$ cat src/rtl/sgm_to_bcd_capture_if.sv
// Scanned 7-segment input and frame valid/ready output bundle
// for sgm_to_bcd_capture.
interface sgm_to_bcd_capture_if;
  logic [3:0]  an_in;
  logic [7:0]  sgm_in;
  logic        frame_ready;
  logic [15:0] dig_out;
  logic [3:0]  dp_out;
  logic [3:0]  err_out;
  logic        frame_valid;
  logic        overrun;

  modport master (
    output an_in,
    output sgm_in,
    output frame_ready,
    input  dig_out,
    input  dp_out,
    input  err_out,
    input  frame_valid,
    input  overrun
  );

  modport slave (
    input  an_in,
    input  sgm_in,
    input  frame_ready,
    output dig_out,
    output dp_out,
    output err_out,
    output frame_valid,
    output overrun
  );
endinterface

$ cat src/rtl/sgm_to_bcd_capture.sv
// Samples a multiplexed 4-digit 7-segment display, decodes each
// stable digit and publishes whole frames over valid/ready.
module sgm_to_bcd_capture #(
  parameter int unsigned STABLE_CYC = 4
) (
  input logic                 clk,
  input logic                 rst_n,
  sgm_to_bcd_capture_if.slave bus
);

  typedef enum logic {
    SYNC,
    COLLECT
  } state_e;

  localparam logic [3:0] STB = 4'(STABLE_CYC);

  state_e      state_q;
  logic [3:0]  an_q;
  logic [7:0]  sgm_q;
  logic [3:0]  cnt_q;
  logic [3:0]  cnt_d;
  logic [3:0]  seen_q;
  logic [15:0] slot_code_q;
  logic [3:0]  slot_dp_q;
  logic [3:0]  slot_err_q;
  logic [15:0] dig_q;
  logic [3:0]  dp_q;
  logic [3:0]  err_q;
  logic        fv_q;
  logic        ovr_q;

  logic        is_digit;
  logic        is_blank;
  logic        glitch;
  logic        changed;
  logic        capture;
  logic        complete;
  logic        publish;
  logic [1:0]  idx;
  logic [3:0]  cap_bit;
  logic [3:0]  code;
  logic        bad;
  logic [15:0] mrg_code;
  logic [3:0]  mrg_dp;
  logic [3:0]  mrg_err;

  always_comb begin
    is_digit = 1'b0;
    is_blank = 1'b0;
    idx      = 2'd0;
    unique case (bus.an_in)
      4'b1110: begin is_digit = 1'b1; idx = 2'd0; end
      4'b1101: begin is_digit = 1'b1; idx = 2'd1; end
      4'b1011: begin is_digit = 1'b1; idx = 2'd2; end
      4'b0111: begin is_digit = 1'b1; idx = 2'd3; end
      4'b1111: is_blank = 1'b1;
      default: ;
    endcase
  end

  assign glitch  = !is_digit && !is_blank;
  assign changed = (bus.an_in != an_q) || (bus.sgm_in != sgm_q);
  assign cap_bit = 4'b0001 << idx;

  always_comb begin
    cnt_d = cnt_q;
    if (!is_digit) begin
      cnt_d = 4'd0;
    end else if (changed) begin
      cnt_d = 4'd1;
    end else if (cnt_q < STB) begin
      cnt_d = cnt_q + 4'd1;
    end
  end

  // Fires only on the edge into saturation: one capture per dwell.
  assign capture  = is_digit && (cnt_d == STB) && (cnt_q != STB);
  assign complete = capture && (state_q == COLLECT)
                 && ((seen_q | cap_bit) == 4'hF);
  assign publish  = !fv_q || bus.frame_ready;

  always_comb begin
    code = 4'd12;
    bad  = 1'b0;
    unique case (bus.sgm_in[6:0])
      7'h40: code = 4'd0;
      7'h79: code = 4'd1;
      7'h24: code = 4'd2;
      7'h30: code = 4'd3;
      7'h19: code = 4'd4;
      7'h12: code = 4'd5;
      7'h02: code = 4'd6;
      7'h78: code = 4'd7;
      7'h00: code = 4'd8;
      7'h10: code = 4'd9;
      7'h08: code = 4'd14;
      7'h0C: code = 4'd15;
      7'h7F: code = 4'd10;
      default: begin
        code = 4'd12;
        bad  = 1'b1;
      end
    endcase
  end

  always_comb begin
    mrg_code = slot_code_q;
    mrg_dp   = slot_dp_q;
    mrg_err  = slot_err_q;
    mrg_code[{idx, 2'b00} +: 4] = code;
    mrg_dp[idx]  = ~bus.sgm_in[7];
    mrg_err[idx] = bad;
  end

  always_ff @(posedge clk or negedge rst_n) begin
    if (!rst_n) begin
      state_q     <= SYNC;
      an_q        <= 4'hF;
      sgm_q       <= 8'hFF;
      cnt_q       <= 4'd0;
      seen_q      <= 4'd0;
      slot_code_q <= 16'h0000;
      slot_dp_q   <= 4'd0;
      slot_err_q  <= 4'd0;
      dig_q       <= 16'h0000;
      dp_q        <= 4'd0;
      err_q       <= 4'd0;
      fv_q        <= 1'b0;
      ovr_q       <= 1'b0;
    end else begin
      an_q  <= bus.an_in;
      sgm_q <= bus.sgm_in;
      cnt_q <= cnt_d;
      ovr_q <= 1'b0;
      if (fv_q && bus.frame_ready) begin
        fv_q <= 1'b0;
      end
      unique case (state_q)
        SYNC: begin
          if (capture && (idx == 2'd0)) begin
            slot_code_q <= mrg_code;
            slot_dp_q   <= mrg_dp;
            slot_err_q  <= mrg_err;
            seen_q      <= 4'b0001;
            state_q     <= COLLECT;
          end
        end
        COLLECT: begin
          if (glitch) begin
            state_q     <= SYNC;
            seen_q      <= 4'd0;
            slot_code_q <= 16'h0000;
            slot_dp_q   <= 4'd0;
            slot_err_q  <= 4'd0;
          end else if (capture) begin
            slot_code_q <= mrg_code;
            slot_dp_q   <= mrg_dp;
            slot_err_q  <= mrg_err;
            if (complete) begin
              seen_q <= 4'd0;
              if (publish) begin
                dig_q <= mrg_code;
                dp_q  <= mrg_dp;
                err_q <= mrg_err;
                fv_q  <= 1'b1;
              end else begin
                ovr_q <= 1'b1;
              end
            end else begin
              seen_q <= seen_q | cap_bit;
            end
          end
        end
        default: state_q <= SYNC;
      endcase
    end
  end

  assign bus.dig_out     = dig_q;
  assign bus.dp_out      = dp_q;
  assign bus.err_out     = err_q;
  assign bus.frame_valid = fv_q;
  assign bus.overrun     = ovr_q;

endmodule

$ cat src/flat_wrapper.sv
// flat-port wrapper written by rule: the top's interface ports become plain ports
module sgm_to_bcd_capture_flat 
#(
  parameter int unsigned STABLE_CYC = 4
)
  (clk, rst_n, bus_an_in, bus_sgm_in, bus_frame_ready, bus_dig_out, bus_dp_out, bus_err_out, bus_frame_valid, bus_overrun);
  sgm_to_bcd_capture_if bus_i ();
  input logic clk;
  input logic rst_n;
  input wire logic [$bits(bus_i.an_in)-1:0] bus_an_in;
  input wire logic [$bits(bus_i.sgm_in)-1:0] bus_sgm_in;
  input wire logic [$bits(bus_i.frame_ready)-1:0] bus_frame_ready;
  output wire logic [$bits(bus_i.dig_out)-1:0] bus_dig_out;
  output wire logic [$bits(bus_i.dp_out)-1:0] bus_dp_out;
  output wire logic [$bits(bus_i.err_out)-1:0] bus_err_out;
  output wire logic [$bits(bus_i.frame_valid)-1:0] bus_frame_valid;
  output wire logic [$bits(bus_i.overrun)-1:0] bus_overrun;
  assign bus_i.an_in = bus_an_in;
  assign bus_i.sgm_in = bus_sgm_in;
  assign bus_i.frame_ready = bus_frame_ready;
  assign bus_dig_out = bus_i.dig_out;
  assign bus_dp_out = bus_i.dp_out;
  assign bus_err_out = bus_i.err_out;
  assign bus_frame_valid = bus_i.frame_valid;
  assign bus_overrun = bus_i.overrun;
  sgm_to_bcd_capture #(.STABLE_CYC(STABLE_CYC)) u_core (.clk(clk), .rst_n(rst_n), .bus(bus_i));
endmodule
$ cat config.mk
export PLATFORM = ihp-sg13g2
export DESIGN_NAME = sgm_to_bcd_capture_flat
export DESIGN_NICKNAME = d
export VERILOG_FILES = /design/src/rtl/sgm_to_bcd_capture_if.sv /design/src/rtl/sgm_to_bcd_capture.sv /design/src/flat_wrapper.sv
export SDC_FILE = /design/constraint.sdc
export NUM_CORES = 1
export LEC_CHECK = 0
export ABC_AREA = 1
export BUFFER_PORTS_ARGS = -buffer_cell sg13g2_buf_4
export CAP_MARGIN = 20
export CORE_UTILIZATION = 27
export CTS_CLUSTER_SIZE = 7
export DETAILED_ROUTE_END_ITERATION = 6
export PLACE_DENSITY = 0.41
export REMOVE_ABC_BUFFERS = 1
export SYNTH_ARGS = -nofsm -noshare
export SYNTH_HDL_FRONTEND = slang
export SYNTH_SLANG_ARGS = --single-unit
$ cat constraint.sdc
create_clock -name clk -period 1.7 [get_ports clk]
set_input_delay 0.085 -clock clk [delete_from_list [all_inputs] [get_ports clk]]
set_output_delay 0.085 -clock clk [all_outputs]
set_load 0.05 [all_outputs]
==> impl_metrics.tcl, run 1 <==
set metrics [dict create \
    clk_latency_ns 0.30 \
    drc 0 \
    postLayoutCoreUtil 0.357 \
    worstSetupStartpointType "input pin" \
    start_util 0.278 \
    synthDistinctLibCells 26 \
    swShare 0.168 \
    drive_above_1_share 0.153 \
    path_class "input pin to register" \
    wl_metal2_um 7770 \
    leakage_nw 1040 \
    fin_nets 601 \
    die_h_um 194 \
    clk_pin_slew_ns 0.03 \
    drt_iter0_markers 136 \
    via_per_inst 5.46 \
    critPathCaptureType "register" \
    post-route-period-util 0.932 \
    internal_power_mw 3.74 \
    regArea_mm2 0.00348 \
    grt_pass1_wl_um 23200 \
    cts_tree "built" \
    worst_hold_path_type "input pin to register" \
    ys_seq_elements 71 \
    grt_max_degree 17 \
    hold_viol 0 \
    drv_slew 0 \
    ys_top_cells_by_area "dfrbpq_1 51%, nand2_1 11%, nor2_1 6.3%" \
    drv_fanout 1 \
    pwr-share-clk 0.453 \
    pwr-share-seq 0.495 \
    h-tree-depth 4 \
    drt_wl_total_um 14400 \
    nWellTaps 0 \
    port_buffers 40 \
    p_sw_mw 0.754 \
    rsz0062_at_grt "true" \
    wl_metal3_um 6530 \
    seq_area_frac_synth 0.510 \
    synth_warnings 1 \
    syn_area_per_cell_um2 14.4 \
    worst_slew_pin_slew_ns 0.252 \
    nFillCells 1615 \
    cts_sinks 71 \
    yosysMostFrequentCell "nand2_1" \
    clk_path_buf_depth 2 \
    p_comb_frac 0.051 \
    first_pass_iters 4 \
    failed_checks "fanout limit" \
    multi_input_area_mm2 0.00290 \
    setup_viol 0 \
    drtAntennaViolNets 0 \
    wl_metal4_um 117 \
    num_io_pins 41 \
    fp.dieArea_mm2 0.0376 \
    n_antenna_cell 0 \
    cts_root_buf "buf_8" \
    antenna_found_initial 0 \
    arrival_ns 1.76 \
    yosysTopAreaCellShare 0.510 \
    fp-row-count 41 \
    period_needed_ns 1.58 \
    yosysTopAreaCell "dfrbpq_1" \
    ys.flop_type "dfrbpq_1" \
    cp_max_fo 7 \
    hpwl_um 10700 \
    maxCapViolCount 0 \
    die_x_um 194 \
    run_status "finished with violations" \
    max_clock_freq_mhz 631 \
    ir_worst_vdd_mv 5.80 \
    holdWs_ns 0.0371 \
    area_growth_pct 28.4 \
    num_vias 3237 \
    cts_made_buffers 17 \
    synth_commonest_cells "103 x nand2_1, 71 x dfrbpq_1, 59 x nor2_1" \
    slew_headroom 0.899 \
    grt.overflow.total 0 \
    grtUsageTotal 0.0559 \
    totalPowerFinal_mw 4.50 \
    power_density_mw_per_mm2 514 \
    grt_pass1_vias 3536 \
    skew_ns 0.00531 \
    core_area_mm2 0.0245 \
    netlist_instances 473 \
    wire_per_inst_um 24.3 \
    syn-cell-area_mm2 0.00682 \
    critPathRequiredTime_ns 1.88 \
    gp_congestion 0.463 \
]
[path summary, 6_finish.rpt]
| check | from | endpoint | depth (start not counted) | slack [ns] |
|---|---|---|---|---|
| min reg2reg | u_core.slot_code_q[3] | u_core.slot_code_q[3] | 2 | 0.29 |
| max | bus_sgm_in[5] | u_core.slot_err_q[3] | 14 | 0.12 |
| min in group asynchronous | rst_n | u_core.sgm_q[5] | 2 | 0.36 |
| min | bus_frame_ready | u_core.bus.overrun | 4 | 0.04 |
| max in group asynchronous | rst_n | u_core.slot_code_q[15] | 4 | 0.76 |
| max reg2reg | u_core.cnt_q[3] | u_core.slot_err_q[3] | 13 | 0.16 |
[critical path: stages]
cell and delay (ns):
dlygate4sd3_1 0.37, buf_4 0.09, xnor2_1 0.11, nor2_1 0.07, nand2_1 0.07, nor2_2 0.10, nand4_1 0.19, nor2_2 0.12
buf_1 0.11, nand3_1 0.09, nand2_2 0.11, buf_4 0.14, nand2_1 0.06, nand2_1 0.05
[state kept, by name, indices dropped and copies added, names as in the netlist]
register	flops
u_core.cnt_q	4
u_core.bus.dig_out	16
u_core.seen_q	4
u_core.slot_code_q	16
u_core.state_q	1
u_core.bus.overrun	1
u_core.slot_err_q	4
u_core.bus.dp_out	4
u_core.slot_dp_q	4
u_core.an_q	4
u_core.sgm_q	8
u_core.bus.err_out	4
u_core.bus.frame_valid	1
[placed cells by master, fill, tap and decap left out, drive strengths merged]
master       count
a21oi           10
and2             5
buf            114
dfrbpq          71
dlygate4sd3     12
inv             58
nand2          108
nand2b          37
nand3           45
nand3b           1
nand4            4
nor2            61
nor2b           10
nor3            10
o21ai           34
xnor2            9
xor2             4
[power groups by stage]
stage / logic (mW) / clock network [mW] / registers, mW
after global placement: 0.216 / 0 / 2.25
after floorplan: 0.112 / 0 / 2.24
after global routing: 0.261 / 2.15 / 2.23
final: 0.232 / 2.04 / 2.23
after CTS: 0.233 / 2.08 / 2.23
after detailed placement: 0.215 / 0 / 2.25
[metrics by stage]
step	TNS [ns]	instances	cell area (um^2)	setup slack (ns)
after floorplan	-2.09	458	6640	-0.0884
after global placement	0	549	7660	0.0882
after detailed placement	0	549	7660	0.0534
after CTS	0	587	8660	0.0123
after global routing	-0.367	593	8760	-0.0322
final	0	593	8760	0.116
[metal layers]
layer | up-vias | GRT usage | share of wire
Metal1 | 1779 | - | -
Metal2 | 1436 | 0.135 | 0.54
Metal3 | 22 | 0.0927 | 0.45
Metal4 | 0 | 0 | 0.0081
Metal5 | - | 0 | 0
[timing repair]
action                     4_1_cts  5_1_grt
hold endpoints to repair        13        0
gates resized for setup          0       15
setup endpoints to repair        0       46
hold buffers                    12        0
setup buffers                    0        7
[cells by family (layout without fill, tap and decap cells)]
kind of cell	count (synthesis)	after routing	share of synthesized area
simple gates	281	281	0.337
flops	71	71	0.510
buf+inv	64	184	0.0668
compound gates	44	44	0.0585
xor+xnor	13	13	0.0277
[area by class of cell]
type / count / area share
sequential: 71 / 0.397
multi-input combinational: 338 / 0.331
timing repair buffer: 109 / 0.149
clock buffer: 17 / 0.0856
inverter: 49 / 0.0315
clock inverter: 9 / 0.00559
Power figures use the tool's default switching activity.
==> run 2, diff against run 1 <==
--- a/config.mk
+++ b/config.mk
@@ -9,6 +9,7 @@
 export BUFFER_PORTS_ARGS = -buffer_cell sg13g2_buf_4
 export CAP_MARGIN = 20
 export CORE_UTILIZATION = 27
+export CTS_BUF_LIST = sg13g2_buf_4 sg13g2_buf_8 sg13g2_buf_16
 export CTS_CLUSTER_SIZE = 7
 export DETAILED_ROUTE_END_ITERATION = 6
 export PLACE_DENSITY = 0.41
@@ -16,3 +17,4 @@
 export SYNTH_ARGS = -nofsm -noshare
 export SYNTH_HDL_FRONTEND = slang
 export SYNTH_SLANG_ARGS = --single-unit
+export TNS_END_PERCENT = 5
==> run 2 against run 1 <==
Net effect:
- the flow still finishes with violations (fanout limit)
- sequential share of layout area is 0.074 points higher
- hold slack hardly changed
- power hardly changed
- via count fell by 0.15%
- global-route usage stayed put
- die area is the same
- critical path depth did not move
- cell area shrank 0.19%
- register-to-register slack is essentially flat
- setup slack worse by 0.0060 ns
- core utilization decreased by 0.066 points
- clock power hardly changed
- critical path type unchanged
- critical endpoint unchanged
- largest power group unchanged
==> impl_metrics.tcl, run 2 (synthesis gave the netlist of run 1 again) <==
set metrics [dict create \
    run_status "finished with violations" \
    failed_checks "fanout limit" \
    h-tree-depth 4 \
    num_io_pins 41 \
    n_antenna_cell 0 \
    critPathCaptureType "register" \
    core_area_mm2 0.0245 \
    drv_fanout 1 \
    leakage_nw 1040 \
    pwr-share-seq 0.496 \
    area_growth_pct 28.1 \
    reg2reg_slack_ns 0.16 \
    whs_endpoint "u_core.bus.overrun" \
    r2r_start "u_core.cnt_q[3]" \
    num_vias 3232 \
    fp-row-count 41 \
    grtUsageTotal 0.0559 \
    slew_headroom 0.900 \
    wire_per_inst_um 24.4 \
    wl_metal3_um 6540 \
    rsz0062_at_grt "true" \
    layout_commonest_cell "nand2_1" \
    power_density_mw_per_mm2 514 \
    grt.overflow.total 0 \
    worst_hold_path_type "input pin to register" \
    drt_wl_total_um 14400 \
    post-place-ws_ns 0.0534 \
    clk_path_buf_depth 2 \
    cts_root_buf "buf_8" \
    path_class "input pin to register" \
    worst_slew_pin_slew_ns 0.252 \
    ir_worst_vdd_mv 5.80 \
    period_needed_ns 1.59 \
    p_comb_frac 0.051 \
    r2r-end "u_core.slot_err_q[3]" \
    cp_max_fo 7 \
    drt_iter0_markers 146 \
    max_clock_freq_mhz 629 \
    drv_slew 0 \
    swShare 0.167 \
    min-delay-start "bus_frame_ready" \
    worstSetupPathDepth 14 \
    design_area_mm2 0.00874 \
    fin_nets 600 \
    cts_tree "built" \
    gp_congestion 0.463 \
    slowest_delay_ns 0.37 \
    port_buffers 40 \
    clk_pin_slew_ns 0.03 \
    start_util 0.278 \
    maxCapViolCount 0 \
    skew_ns 0.00508 \
    cts_sinks 71 \
    grt_pass1_vias 3536 \
    arrival_ns 1.77 \
    mostFrequentLayoutCells "103 x nand2_1, 71 x dfrbpq_1, 56 x nor2_1" \
    via_per_inst 5.46 \
    fp.dieArea_mm2 0.0376 \
    drtAntennaViolNets 0 \
    drive_above_1_share 0.155 \
    crit_family "simple AND/OR/NAND/NOR gates" \
    first_pass_iters 4 \
    cp_common_cell "nand2_1" \
    grt_max_degree 17 \
    wl_metal2_um 7810 \
    critPathRequiredTime_ns 1.88 \
    clk_latency_ns 0.30 \
    hpwl_um 10700 \
    die_x_um 194 \
    drc 0 \
    cp_slowest_cell "dlygate4sd3_1" \
    min_path_cells 4 \
    grt_pass1_wl_um 23200 \
    r2r_cells 13 \
    holdWs_ns 0.0372 \
    wl_metal4_um 73 \
    die_h_um 194 \
    postLayoutSetupSlackWorst_ns 0.110 \
    hold_viol 0 \
    pwr-share-clk 0.453 \
    p_sw_mw 0.753 \
    cp_cell_sequence "dlygate4sd3_1 > buf_4 > xnor2_1 > nor2_1 > nand2_1 > nor2_2 > nand4_1 > nor2_2 > buf_1 > nand3_1 > nand2_2 > buf_4 > nand2_1 > nand2_1" \
    internal_power_mw 3.74 \
    nWellTaps 0 \
    crit_buf_inv 4 \
    dpl_cell_area_mm2 0.00766 \
    post-route-period-util 0.935 \
    antenna_found_initial 0 \
    cts_made_buffers 17 \
    setup_viol 0 \
    worstSetupStartpointType "input pin" \
]
==> run 2: power groups by stage <==
stage          clock, mW  combinational, mW  sequential [mW]
3_3_place_gp           0              0.216             2.25
2_1_floorplan          0              0.112             2.24
6_report            2.04              0.230             2.23
3_5_place_dp           0              0.215             2.25
4_1_cts             2.08              0.233             2.23
5_1_grt             2.15              0.259             2.23
==> run 2: worst min-delay path, cell delays in order <==
cell and delay, ns:
buf_4 0.06, nor2b_1 0.06, inv_1 0.05, nor2_1 0.04
==> run 2: final cells by class <==
class                           count  area, um^2
Fill cell                        1615       15800
Inverter                           49         276
Multi-Input combinational cell    338        2900
Sequential cell                    71        3480
Clock buffer                       17         749
Clock inverter                      9        49.0
Timing Repair Buffer              108        1290
==> run 2: what timing repair did <==
action | 4_1_cts | 5_1_grt
setup buffers | 0 | 5
setup endpoints to repair | 0 | 46
endpoints found under the hold margin | 13 | 0
gates resized for setup | 0 | 14
hold buffers | 12 | 0
==> run 2: routing by layer <==
layer,share of wire,up-vias,GRT usage
Metal1,-,1777,-
Metal2,0.54,1439,0.135
Metal3,0.45,16,0.0927
Metal4,0.0051,0,0
Metal5,0,-,0
==> run 2: how the worst max path moves through the flow <==
stage | start | endpoint | slack (ns)
finish | bus_sgm_in[5] | u_core.slot_err_q[3] | 0.11
global route | bus_sgm_in[4] | u_core.slot_code_q[15] | -0.04
CTS | bus_sgm_in[5] | u_core.bus.err_out[3] | 0.01
detailed placement | u_core.cnt_q[3] | u_core.bus.err_out[3] | 0.05
global placement | bus_an_in[1] | u_core.slot_code_q[10] | 0.09
floorplan | bus_an_in[2] | u_core.bus.dig_out[10] | -0.09
==> run 2: per-stage QoR <==
step | std cells | total power, mW | util | setup TNS, ns
2_1_floorplan | 458 | 2.36 | - | -2.09
3_3_place_gp | 549 | 2.46 | 0.312 | 0
3_5_place_dp | 549 | 2.46 | 0.312 | 0
4_1_cts | 587 | 4.54 | 0.353 | 0
5_1_grt | 592 | 4.64 | 0.356 | -0.581
6_report | 592 | 4.50 | 0.356 | 0
==> run 3, diff against run 2 <==
--- a/config.mk
+++ b/config.mk
@@ -8,11 +8,12 @@
 export ABC_AREA = 1
 export BUFFER_PORTS_ARGS = -buffer_cell sg13g2_buf_4
 export CAP_MARGIN = 20
-export CORE_UTILIZATION = 27
+export CORE_ASPECT_RATIO = 0.7
+export CORE_UTILIZATION = 40
 export CTS_BUF_LIST = sg13g2_buf_4 sg13g2_buf_8 sg13g2_buf_16
 export CTS_CLUSTER_SIZE = 7
 export DETAILED_ROUTE_END_ITERATION = 6
-export PLACE_DENSITY = 0.41
+export PLACE_DENSITY = 0.57
 export REMOVE_ABC_BUFFERS = 1
 export SYNTH_ARGS = -nofsm -noshare
 export SYNTH_HDL_FRONTEND = slang
==> run 3 against run 2 <==
Net effect:
- the run still ends with fanout limit unresolved
- clock skew decreased by 0.0020 ns
- core utilization up 17 points
- cell area shrank 0.73%
- critical path depth stayed put
- final cell count is 0.34% lower
- register-to-register slack barely moved
- fmax is 0.99% lower
- non-clock buffer count down 2
- clock-buffer cell count did not move
- setup slack worse by 0.016 ns
- critical endpoint is now u_core.bus.dig_out[6]
- largest power group unchanged
- highest routed layer is now Metal5
==> impl_metrics.tcl, run 3 (synthesis gave the netlist of run 1 again) <==
set metrics [dict create \
    slowest_delay_ns 0.36 \
    clk_latency_ns 0.29 \
    worst_slew_pin_slew_ns 0.344 \
    post-route-period-util 0.945 \
    run_status "finished with violations" \
    grt_max_degree 17 \
    drt_iter0_markers 180 \
    cp_cell_sequence "dlygate4sd3_1 > buf_4 > xnor2_1 > nor2_1 > nand2_1 > nor2_2 > nand4_1 > nor2_2 > nand2b_2 > nor2b_2 > buf_4 > buf_2 > nand2b_1 > o21ai_1" \
    crit_start "bus_an_in[3]" \
    ir_worst_vdd_mv 16.4 \
    failed_checks "fanout limit" \
    maxCapViolCount 0 \
    r2r_start "u_core.an_q[1]" \
    leakage_nw 542 \
    cts_root_buf "buf_8" \
    num_io_pins 41 \
    critPathCaptureType "register" \
    endpoint "u_core.bus.dig_out[6]" \
    drtAntennaViolNets 0 \
    grt_pass1_wl_um 22100 \
    clk_pin_slew_ns 0.03 \
    nFillCells 953 \
    grt.overflow.total 0 \
    port_buffers 40 \
    max_clock_freq_mhz 623 \
    r2r-end "u_core.bus.dig_out[6]" \
    num_vias 3314 \
    setup_tns_ns 0 \
    nWellTaps 0 \
    r2r_cells 12 \
    worstSetupStartpointType "input pin" \
    reg2reg_slack_ns 0.15 \
    cp_max_fo 8 \
    clk_path_buf_depth 2 \
    grt_pass1_vias 3521 \
    worst_hold_path_type "input pin to async pin" \
    area_growth_pct 27.2 \
    fp-row-count 28 \
    gp_congestion 0.477 \
    first_pass_iters 4 \
    fin_nets 598 \
    cts_made_buffers 17 \
    h-tree-depth 4 \
    start_util 0.414 \
    grtUsageTotal 0.0700 \
    wire_per_inst_um 23.1 \
    arrival_ns 1.77 \
    antenna_found_initial 0 \
    path_class "input pin to register" \
    period_needed_ns 1.61 \
    hold_viol 0 \
    fp.dieArea_mm2 0.0276 \
    skew_ns 0.00305 \
    cts_tree "built" \
    slew_headroom 0.863 \
    setup_viol 0 \
    totalPowerFinal_mw 4.48 \
    drive_above_1_share 0.153 \
    critPathRequiredTime_ns 1.87 \
    via_per_inst 5.62 \
    layout_commonest_cell "nand2_1" \
    core_area_mm2 0.0165 \
    drc 0 \
    drv_fanout 1 \
    post-place-ws_ns -0.00294 \
    die_x_um 191 \
    power_density_mw_per_mm2 516 \
    drv_slew 0 \
    drt_wl_total_um 13600 \
    die_h_um 144 \
    cts_sinks 71 \
    postLayoutSetupSlackWorst_ns 0.0942 \
    rsz0062_at_grt "true" \
    cp_slowest_cell "dlygate4sd3_1" \
    mostFrequentLayoutCells "103 x nand2_1, 71 x dfrbpq_1, 55 x inv_1" \
    n_antenna_cell 0 \
    hpwl_um 10200 \
]
==> run 3: worst min path at each step <==
stage	startpoint	endpoint	cells after the start
CTS	rst_n	u_core.sgm_q[0]	1
global route	rst_n	u_core.sgm_q[0]	1
global placement	bus_an_in[3]	u_core.an_q[3]	2
floorplan	bus_an_in[3]	u_core.an_q[3]	1
detailed placement	bus_an_in[3]	u_core.an_q[3]	2
finish	rst_n	u_core.sgm_q[0]	1
==> run 3: timing repair <==
item,4_1_cts,5_1_grt
hold endpoints to repair,12,0
setup buffers,0,5
pin swaps,1,4
gates resized for setup,1,13
hold buffers,12,0
cloned,0,0
setup endpoints to repair,10,52
==> run 3: report_power, final <==
part / internal, mW / switching, mW
registers: 2.22 / 0.0128
logic: 0.100 / 0.129
clock network: 1.42 / 0.595
==> run 3: stage by stage <==
step / cells / hold WS [ns] / cell area (um^2) / utilization
floorplan: 458 / 0.136 / 6640 / -
global placement: 547 / 0.229 / 7600 / 0.462
detailed placement: 547 / 0.229 / 7600 / 0.462
CTS: 585 / 0.0200 / 8600 / 0.523
global route: 590 / 0.00920 / 8680 / 0.527
finish: 590 / 0.0215 / 8680 / 0.527
==> run 3: metal layers <==
metal   up-vias  global-route usage  wire, um
Metal2     1490               0.154      6710
Metal1     1773                   -         -
Metal5        -                   0        23
Metal4        6             0.00127       225
Metal3       45               0.127      6680
==> run 3: area by class of cell <==
type,count,area (um^2),share of cell area
Sequential cell,71,3480,0.401
Multi-Input combinational cell,338,2910,0.335
Timing Repair Buffer,106,1220,0.140
Clock buffer,17,749,0.0863
Inverter,49,276,0.0318
Clock inverter,9,49.0,0.00564
==> run 3: critical path: cells and delay by family <==
family          cells  cell delay (ns)
compound gates      1             0.04
xor+xnor            1             0.12
buf+inv             4             0.70
simple gates        8             0.81
